## src/rtl/serial_async_rx.sv

```systemverilog
// ---------------------------------------------------------------------------
// serial_async_rx
//   Asynchronous serial receiver (UART-style framing: start, BITS data,
//   optional even parity, STOP_BITS stop). Bits are sampled at mid-bit, timed
//   from the synchronized falling edge of the start bit.
//
//   Optional feature macro: SERIAL_RX_PARITY_EN
//     defined   -> one even-parity bit follows the data bits.
//     undefined -> no parity bit is expected; out_parity_err is tied to 0.
//
//   Ports
//     in_clk             main clock, rising edge
//     in_rst             asynchronous active-low reset
//     in_enable          permits acceptance of a new start bit
//     in_serial          asynchronous serial line, idle high
//     out_ready          high while idle and waiting for a start bit
//     out_word_finished  one-cycle strobe: word and error flags just updated
//     out_parallel       last received word
//     out_frame_err      last word had a low stop bit
//     out_parity_err     last word failed even parity
//
//   State         | meaning
//   ST_READY      | idle, waiting for a falling edge with in_enable high
//   ST_START      | timing to mid start bit, rejects glitches
//   ST_DATA       | sampling BITS data bits
//   ST_PARITY     | sampling the parity bit
//   ST_STOP       | sampling STOP_BITS stop bits, delivers the word
// ---------------------------------------------------------------------------
module serial_async_rx #(
    parameter int MAIN_CLK_HZ   = 50_000_000,
    parameter int SERIAL_CLK_HZ = 9_600,
    parameter int BITS          = 8,
    parameter int STOP_BITS     = 1,
    parameter bit LOWBIT_FIRST  = 1'b1
) (
    input  logic            in_clk,
    input  logic            in_rst,
    input  logic            in_enable,
    input  logic            in_serial,
    output logic            out_ready,
    output logic            out_word_finished,
    output logic [BITS-1:0] out_parallel,
    output logic            out_frame_err,
    output logic            out_parity_err
);

    localparam int DIV    = MAIN_CLK_HZ / SERIAL_CLK_HZ;
    localparam int CNT_W  = $clog2(DIV) + 1;
    localparam int BC_MAX = (BITS > STOP_BITS) ? BITS : STOP_BITS;
    localparam int BC_W   = $clog2(BC_MAX) + 1;

    localparam logic [CNT_W-1:0] HALF_TC   = CNT_W'(DIV / 2 - 1);
    localparam logic [CNT_W-1:0] FULL_TC   = CNT_W'(DIV - 1);
    localparam logic [BC_W-1:0]  LAST_DATA = BC_W'(BITS - 1);
    localparam logic [BC_W-1:0]  LAST_STOP = BC_W'(STOP_BITS - 1);

    typedef enum logic [2:0] {
        ST_READY  = 3'd0,
        ST_START  = 3'd1,
        ST_DATA   = 3'd2,
        ST_PARITY = 3'd3,
        ST_STOP   = 3'd4
    } state_t;

    state_t            state_q;
    state_t            state_d;
    logic [1:0]        sync_q;
    logic              s;
    logic              s_prev;
    logic              start_edge;
    logic              tick;
    logic [CNT_W-1:0]  baud_cnt;
    logic [BC_W-1:0]   bit_cnt;
    logic [BITS-1:0]   shift_q;
    logic              frame_acc;
`ifdef SERIAL_RX_PARITY_EN
    logic              par_acc;
`endif

    assign s          = sync_q[1];
    assign start_edge = s_prev & ~s & in_enable;

    // First sample lands half a bit after the edge, every later one a full bit on.
    assign tick = (state_q == ST_START) ? (baud_cnt == HALF_TC) : (baud_cnt == FULL_TC);

    // Synchronizer plus one extra flop for falling-edge detection; all idle high.
    always_ff @(posedge in_clk or negedge in_rst) begin
        if (!in_rst) begin
            sync_q <= 2'b11;
            s_prev <= 1'b1;
        end else begin
            sync_q <= {sync_q[0], in_serial};
            s_prev <= s;
        end
    end

    always_ff @(posedge in_clk or negedge in_rst) begin
        if (!in_rst) state_q <= ST_READY;
        else         state_q <= state_d;
    end

    always_comb begin
        state_d = state_q;
        case (state_q)
            ST_READY:  if (start_edge) state_d = ST_START;
            ST_START:  if (tick) state_d = s ? ST_READY : ST_DATA;
            ST_DATA: begin
                if (tick && bit_cnt == LAST_DATA) begin
`ifdef SERIAL_RX_PARITY_EN
                    state_d = ST_PARITY;
`else
                    state_d = ST_STOP;
`endif
                end
            end
            ST_PARITY: if (tick) state_d = ST_STOP;
            ST_STOP:   if (tick && bit_cnt == LAST_STOP) state_d = ST_READY;
            default:   state_d = ST_READY;
        endcase
    end

    always_comb begin
        out_ready = (state_q == ST_READY);
    end

    always_ff @(posedge in_clk or negedge in_rst) begin
        if (!in_rst) begin
            baud_cnt          <= '0;
            bit_cnt           <= '0;
            shift_q           <= '0;
            frame_acc         <= 1'b0;
            out_parallel      <= '0;
            out_frame_err     <= 1'b0;
            out_word_finished <= 1'b0;
`ifdef SERIAL_RX_PARITY_EN
            par_acc           <= 1'b0;
            out_parity_err    <= 1'b0;
`endif
        end else begin
            out_word_finished <= 1'b0;

            case (state_q)
                ST_START, ST_DATA, ST_PARITY, ST_STOP:
                    baud_cnt <= tick ? '0 : baud_cnt + 1'b1;
                default:
                    baud_cnt <= '0;
            endcase

            case (state_q)
                ST_READY: begin
                    bit_cnt   <= '0;
                    frame_acc <= 1'b0;
`ifdef SERIAL_RX_PARITY_EN
                    par_acc   <= 1'b0;
`endif
                end
                ST_DATA: begin
                    if (tick) begin
                        if (LOWBIT_FIRST) shift_q <= {s, shift_q[BITS-1:1]};
                        else              shift_q <= {shift_q[BITS-2:0], s};
                        bit_cnt <= (bit_cnt == LAST_DATA) ? '0 : bit_cnt + 1'b1;
`ifdef SERIAL_RX_PARITY_EN
                        par_acc <= par_acc ^ s;
`endif
                    end
                end
                ST_PARITY: begin
`ifdef SERIAL_RX_PARITY_EN
                    if (tick) par_acc <= par_acc ^ s;
`endif
                end
                ST_STOP: begin
                    if (tick) begin
                        if (bit_cnt == LAST_STOP) begin
                            // Word and flags load together with the strobe.
                            out_parallel      <= shift_q;
                            out_frame_err     <= frame_acc | ~s;
                            out_word_finished <= 1'b1;
`ifdef SERIAL_RX_PARITY_EN
                            out_parity_err    <= par_acc;
`endif
                        end else begin
                            bit_cnt   <= bit_cnt + 1'b1;
                            frame_acc <= frame_acc | ~s;
                        end
                    end
                end
                default: ;
            endcase
        end
    end

`ifndef SERIAL_RX_PARITY_EN
    assign out_parity_err = 1'b0;
`endif

endmodule

```

## config.mk

```make
export PLATFORM = asap7
export DESIGN_NAME = serial_async_rx
export DESIGN_NICKNAME = d
export VERILOG_FILES = /design/src/rtl/serial_async_rx.sv
export SDC_FILE = /design/constraint.sdc
export NUM_CORES = 1
export LEC_CHECK = 0
export CAP_MARGIN = 25
export CORE_AREA = 1 1 10.5 10.7
export CORNER = WC
export DETAILED_ROUTE_END_ITERATION = 8
export DIE_AREA = 0 0 11.5 11.7
export DONT_BUFFER_PORTS = 1
export PLACE_DENSITY = 0.5
export SLEW_MARGIN = 15
export SYNTH_ARGS = -nofsm -noshare
export SYNTH_HDL_FRONTEND = slang
export SYNTH_SLANG_ARGS = --single-unit
```

## constraint.sdc

```tcl
# times in ps, capacitances in fF
create_clock -name in_clk -period 610 [get_ports in_clk]
set_input_delay 61 -clock in_clk [delete_from_list [all_inputs] [get_ports in_clk]]
set_output_delay 61 -clock in_clk [all_outputs]
set_load 2 [all_outputs]
```

# Yosys cells after proc, flatten, opt, wreduce, memory -nomap -nowiden
# Cells that the tools add are included.
[totals] ff_bits=43 input_bits=4 out_inout_bits=12
[classes] addsub=2 eq_ne=15 muxes=21 bitwise=4 n_reduce_logical=12
[op_table] cell="14-bit 2-to-1 mux" count=2
[op_table] cell="4-bit 2-to-1 mux" count=4
[op_table] cell="3-bit 2-to-1 mux" count=5
[op_table] cell="3-bit case mux with 5 select lines" count=1
[op_table] cell="14-bit by 1-bit adder with 14-bit output (second input constant)" count=1
[op_table] cell="14-bit by 12-bit equality test with 1-bit output (second input constant)" count=1
[op_table] cell="14-bit by 13-bit equality test with 1-bit output (second input constant)" count=1
[op_table] cell="2-bit inequality test (second input constant)" count=7
[op_table] cell="4-bit case mux with 3 select lines" count=1
[op_table] cell="3-bit by 2-bit equality test with 1-bit output (second input constant)" count=2
[op_table] cell="1-bit 2-to-1 mux" count=6
[op_table] cell="3-bit AND reduction" count=2
[op_table] cell="5-bit AND reduction" count=1
[op_table] cell="4-bit by 1-bit adder with 4-bit output (second input constant)" count=1
[op_table] cell="4-bit by 3-bit equality test with 1-bit output (second input constant)" count=1
[op_table] cell="4-bit logical NOT" count=1
[op_table] cell="4-bit AND reduction" count=1
[op_table] cell="4-bit OR reduction" count=1
[op_table] cell="3-bit by 1-bit equality test with 1-bit output (second input constant)" count=1
[op_table] cell="3-bit equality test (second input constant)" count=1
[op_table] cell="3-bit logical NOT" count=1
[op_table] cell="3-bit nonzero test" count=1
[op_table] cell="1-bit bitwise AND" count=2
[op_table] cell="1-bit logical AND" count=2
[op_table] cell="7 further kinds" count=7

# Logic depth before layout (Yosys ltp)
# Gate-level depths: netlist (run 1).
[logic_depth] ltp_word=5 mapped_depth=11 ltp_nobuf=9

# Least setup slack after synthesis (run 1)
# Ideal clock, no wire load.
[synth_timing] path_type="register to register" start="register baud_cnt[0]" end="register baud_cnt[12]" setup_time_ps=35.1 t_arrival_ps=534.9 required_ps=574.9 setup_slack_ps=40.0 stages_incl_launch_ff=8 path_buffers=0 period_less_slack_ps=570.0 path_cell_list="DFFASRHQNx1 > OR5x2 > OR3x1 > OR2x2 > OR3x1 > OR3x1 > XOR2x2 > AND3x2"
[synth_via] elab_chain_len=4
[synth_rtl] item="start, declared" line_no="72" text="logic [CNT_W-1:0] baud_cnt;"
[synth_rtl] item="start signal, assigned" line_no="144" text="baud_cnt <= tick ? '0 : baud_cnt + 1'b1;"
[synth_rtl] item="branches (longest 2 deep; another with 14-bit by 1-bit adder with 14-bit output)"
[synth_rtl] item="14-bit 2-to-1 mux (*)" line_no="144"
[synth_rtl] item="14-bit 2-to-1 mux (*)" line_no="142" text="case (state_q)"
# Mark *: on every way between the ends.
# A chain may end at the register's enable or synchronous reset.

# Final worst setup path (run 1)
# Same ends and word-level chain as after synthesis.

==> metrics.cfg, run 1 <==
[route]
viasPerCell=5.89
ant_nets=0
wl_per_cell_um=1.52
finalWirelength_um=529
vias=2043
dr.pass1.iters=3
drc=0
drtIter0Drc=38

[setup_path]
required_ps=669
cp_max_fo=4
worst_r2r_path_depth=7
worstSetupPathDepth=7
cp_top_family=simple AND/OR/NAND/NOR gates
worstSetupPathType=reg -> reg
path_cells=OR5x2, OR3x1, OR2x2, OR3x1, OR3x1, XOR2x2, AND3x2
critPathLaunchType=flop
crit_buf_inv=0
cp-end-kind=flop
slowest_delay_ps=106
path_common_cell=OR3x1
slowest_stage=DFFASRHQNx1
crit_arrival_ps=625

[floorplan]
die_w_um=11.5
start_util_pct=35.4
rows=35
coreArea_um2=89.3
die_area_um2=135
fp.dieH_um=11.7
io_pins=16

[global_routing]
grt_pass1_wl_um=879
grt-ovfl-total=0
grt_max_degree=41
grt_usage_pct=5.02
grt_pass1_vias=1893

[pwr]
ir_drop_mv=1.06
power.density_mw_per_mm2=4130
p_leak_nw=359

[yosys]
ys_ff_latch=43
synth_area_leaders=DFFASRHQNx1 (52%), NAND2x1 (7.2%), AND3x1 (6.6%)
syn-instance-count=216
yosysWarnings=1
synthDistinctLibCells=30
yosysTopAreaCellShare_pct=51.6
synth_common_cells=DFFASRHQNx1 (43), INVx1 (26), NAND2x1 (26)
yosysSeqAreaShare_pct=51.6
ys.flop_type=DFFASRHQNx1
avgSynthCellArea_um2=0.146
async_reset_ff_share_pct=100
yosysTopAreaCell=DFFASRHQNx1
synth.most_common_cell=DFFASRHQNx1
syn_area_um2=31.6

[sta]
slew_viol_final=0
fin_crit_sh_pct=92.7
fin_ws_ps=44.7
slew_headroom_pct=55.2
setup_viol=0
rsz0062_at_grt=no
worst_pin_slew_ps=143
tns_ps=0
period_minus_slack_ps=565
fmax_mhz=1770
hold_viol=0
fin_skew_ps=9.91

[clocking]
cts_tree=built
clkSlewWorstSetupHoldPaths_ps=66
clock_latency_ps=84
cts_setup_buffers=0
cts_buffer_depth=2
cts_hold_buf=8
cts_buffers=5
htree_levels=2
cts_root_buf=BUFx2
cts.sinks=43

[placed_design]
portBuffers=0
place_congestion=0.515
hpwl_um=382
dpl_worst_slack_ps=55.6

[finish]
final_core_util_pct=41.9
nets=280
syn2layout_area_growth_pct=18.3
antenna_cells=0
drive_gt1_share_pct=23.5

[run]
drv_cap=0

[worst_hold_path]
min_path_type=in -> async

[status]
status=finished, final reports clean

==> per-layer routing <==
layer | global-route usage, % | routed length (µm)
M7 | 0 | 0
M3 | 10.0 | 255
M5 | 1.42 | 12
M2 | 11.4 | 231
M4 | 1.79 | 30
M6 | 0 | 0
==> report_power, final <==
part | internal, mW | switching, mW | total, mW
combinational | 0.0268 | 0.0370 | 0.0640
sequential | 0.0471 | 0.00345 | 0.0507
clock | 0.0174 | 0.0223 | 0.0397
total | 0.0913 | 0.0627 | 0.154
==> stage by stage <==
step                cells  power [mW]  instance area [µm²]  hold slack [ps]
finish                347       0.154                 37.4             10.3
global route          347       0.162                 37.4             1.88
CTS                   346       0.156                 37.3             1.40
detailed placement    330       0.114                 35.5             21.8
global placement      330       0.114                 35.5             23.2
floorplan             258       0.105                 33.4             18.2
==> worst min-delay path, stage by stage <==
cell,delay (ps)
BUFx2,19
BUFx2,23
BUFx2,25
BUFx6f,25
==> layout make-up <==
class	count	area, µm²
fill	466	51.9
sequential	43	16.3
multi-input combinational	136	13.3
tap	70	2.04
tie	44	1.92
timing repair buffer	18	1.46
inverter	28	1.25
clock buffer	7	0.744
clock inverter	1	0.321
==> cells in the final DEF (no fill, tap or decap), drive strengths merged <==
cell and count:
AO22 1, AND3 26, AND2 8, BUF 25, AO32 2, TIEHI 43, OR2 7, OR5 1
CKINVDC 1, OA21 13, AND5 2, OA211 2, OR3 10, DFFASRHQN 43, OAI21 5, AOI21 10
XOR2 2, AO21 6, NOR2 7, XNOR2 1, OR4 1, AND4 5, TIELO 1, NAND2 26
OA31 1, INV 28
==> sequential cells by signal (all words and copies together) (netlist names) <==
signal             count
baud_cnt              14
out_parallel           8
shift_q                8
bit_cnt                4
state_q                3
sync_q                 2
frame_acc              1
out_frame_err          1
out_word_finished      1
s_prev                 1
==> path summary, 6_finish.rpt <==
check / startpoint / end / slack [ps]
worst min-delay path: in_rst / sync_q[1]$_DFF_PN1_ / 10
worst max-delay path: baud_cnt[0]$_DFF_PN0_ / baud_cnt[12]$_DFF_PN0_ / 45
max in group asynchronous: in_rst / bit_cnt[3]$_DFFE_PN0P_ / 499
worst min register to register: sync_q[0]$_DFF_PN1_ / sync_q[1]$_DFF_PN1_ / 68
min in group in_clk: in_serial / sync_q[0]$_DFF_PN1_ / 16
worst max register to register: baud_cnt[0]$_DFF_PN0_ / baud_cnt[12]$_DFF_PN0_ / 45
==> logic make-up after synthesis <==
kind of cell	synth area share, %
AO/OA/AOI/OAI	14.0
XOR/XNOR	1.52
buffers and inverters	5.95
flip-flops	51.6
other	0.277
AND/OR/NAND/NOR	26.7
(Power assumes the default switching activity.)
==> run 2: changes to the inputs <==
PLACE_DENSITY = 0.52   (was 0.5)
clock period = 490 ps   (was 610 ps; I/O delays follow)
==> run 2 against run 1 <==
  * The flow now finishes with violations (negative setup slack)
  * Global-route usage up 0.22 points
  * Clock skew down 1.0 ps
  * Register-to-register slack worse by 60 ps
  * First-iteration DRC count down 13%
  * Flip-flop and latch count unchanged
  * Die area unchanged
  * Utilization up 1.3 points
  * Largest cell class unchanged
==> metrics.cfg, run 2 (same netlist as run 1, synthesis figures left out) <==
[status]
status=finished, violations left
failed_checks=negative setup slack

[route]
dr.pass1.iters=2  ; -1
vias=2137  ; +4.6%
drtIter0Drc=33  ; -13%
wl_per_cell_um=1.51  ; -1.1%
wl_m3_um=260  ; +2.0%
wl_m2_um=239  ; +3.5%
highest_layer=M5
viasPerCell=5.87  ; -0.28%
ant_nets=0  ; unchanged
drc=0  ; unchanged
finalWirelength_um=549  ; +3.8%
wl_m4_um=36  ; +20%

[placed_design]
portBuffers=0  ; unchanged
hpwl_um=390  ; +2.2%
place_congestion=0.503  ; -2.3%
place_area_um2=36.6  ; +3.1%

[clocking]
clkSlewWorstSetupHoldPaths_ps=62  ; -4 ps
clock_latency_ps=82  ; -2 ps
htree_levels=2  ; unchanged
cts_buffer_depth=2  ; unchanged
cts.sinks=43  ; unchanged
cts_tree=built
cts_root_buf=BUFx2
cts_buffers=5  ; unchanged

[worst_hold_path]
min_path_type=in -> async

[finish]
drive_gt1_share_pct=29.6  ; +6.1 points
max_flop_register=baud_cnt
antenna_cells=0  ; unchanged
reg_top3=baud_cnt: 14 flops, out_parallel: 8 flops, shift_q: 8 flops
nets=298  ; +6.4%
largest_reg_flops=14  ; unchanged
final_cell_mix=DFFASRHQNx1 (43), TIEHIx1 (43), BUFx2 (33), NAND2x1 (26), INVx1 (25)
syn2layout_area_growth_pct=21.9
fin_area_um2=38.5  ; +3.1%

[sta]
fmax_mhz=1980  ; +12%
fin_ws_ps=-15.5  ; -60.2 ps
tns_ps=-69.6  ; -69.6 ps
slew_headroom_pct=57.3  ; +2.1 points
slew_viol_final=0  ; unchanged
fin_skew_ps=8.89  ; -1.02 ps
rsz0062_at_grt=yes
period_minus_slack_ps=506  ; -59.8 ps
hold_viol=0  ; unchanged
fin_crit_sh_pct=103  ; +11 points
setup_viol=10  ; +10
worst_pin_slew_ps=136  ; -6.72 ps

[floorplan]
io_pins=16  ; unchanged
coreArea_um2=89.3  ; unchanged
die_area_um2=135  ; unchanged
start_util_pct=35.4  ; unchanged
rows=35  ; unchanged
die_w_um=11.5  ; unchanged
fp.dieH_um=11.7  ; unchanged

[setup_path]
worst_r2r_path_depth=8  ; +1
reg2reg_slack_ps=-16  ; -60 ps
required_ps=547  ; -123 ps
crit_arrival_ps=562  ; -62 ps
cp_max_fo=3  ; -1
r2r-start=baud_cnt[4]$_DFF_PN0_
worstSetupPathType=reg -> reg
rr_endpoint=baud_cnt[13]$_DFF_PN0_
critPathLaunchType=flop
cp-end-kind=flop

[run]
drv_cap=0  ; unchanged

[global_routing]
grt_pass1_wl_um=902  ; +2.6%
grt_pass1_vias=1896  ; +0.16%
grt_max_degree=44  ; +7.3%
grt-ovfl-total=0  ; unchanged
grt_usage_pct=5.24  ; +0.22 points

[pwr]
p_leak_nw=395  ; +10%
power.density_mw_per_mm2=5000  ; +21%
ir_drop_mv=1.58  ; +49%

-- run 2: final cells by class --
| class | count | area (µm²) |
|---|---|---|
| Clock buffer | 6 | 0.539 |
| Timing Repair Buffer | 33 | 2.62 |
| Timing Repair inverter | 3 | 0.190 |
| Multi-Input combinational cell | 136 | 13.5 |
| Clock inverter | 1 | 0.117 |
| Inverter | 28 | 1.30 |
| Tie cell | 44 | 1.92 |
| Tap cell | 70 | 2.04 |
| Sequential cell | 43 | 16.3 |
| Fill cell | 470 | 50.8 |
-- run 2: worst max-delay path by stage --
stage,startpoint,endpoint,slack (ps),depth (start not counted)
2_1_floorplan,baud_cnt[1]$_DFF_PN0_,baud_cnt[12]$_DFF_PN0_,-69,7
3_3_place_gp,baud_cnt[4]$_DFF_PN0_,baud_cnt[13]$_DFF_PN0_,-4,8
3_5_place_dp,baud_cnt[4]$_DFF_PN0_,baud_cnt[13]$_DFF_PN0_,-8,8
4_1_cts,baud_cnt[4]$_DFF_PN0_,baud_cnt[13]$_DFF_PN0_,-15,8
5_1_grt,baud_cnt[1]$_DFF_PN0_,baud_cnt[13]$_DFF_PN0_,-26,8
6_report,baud_cnt[4]$_DFF_PN0_,baud_cnt[13]$_DFF_PN0_,-16,8
-- run 2: layer usage --
metal  vias to the layer above  GRT usage (%)
M1                         826              -
M6                           0              0
M5                           0           1.36
M2                        1210           12.6
M4                          15           1.73
M3                          86           10.0
M7                           -              0
-- run 2: critical path, cell delays in order, from the launching register on --
cell and delay, ps:
DFFASRHQNx1 105, OR5x2 92, OR3x1 49, OR2x2 40, OR3x1 47, OR3x1 51
BUFx3 35, OAI21x1 17, AND3x2 44
-- run 2: stage by stage --
| stage | hold slack [ps] | power, mW | utilization [%] | cells | setup slack [ps] |
|---|---|---|---|---|---|
| floorplan | 6.16 | 0.131 | - | 258 | -69.5 |
| global placement | 10.0 | 0.146 | 41.0 | 344 | -4.43 |
| detailed placement | 10.6 | 0.146 | 41.0 | 344 | -7.98 |
| CTS | 2.81 | 0.192 | 42.9 | 363 | -14.6 |
| global route | 0.176 | 0.201 | 43.2 | 364 | -26.3 |
| finish | 4.63 | 0.192 | 43.2 | 364 | -15.5 |
-- run 2: report_power, final --
part / leakage (nW) / switching [mW] / internal [mW] / total, mW
logic: 304 / 0.0485 / 0.0390 / 0.0879
registers: 81.2 / 0.00441 / 0.0587 / 0.0632
clock network: 10.1 / 0.0265 / 0.0149 / 0.0414
total: 395 / 0.0795 / 0.113 / 0.192
-- run 2: what timing repair did --
action | 4_1_cts | 5_1_grt
cloned | 3 | 0
setup endpoints to repair | 13 | 18
setup buffers | 2 | 0
endpoints found under the hold margin | 45 | 1
hold buffers | 7 | 1
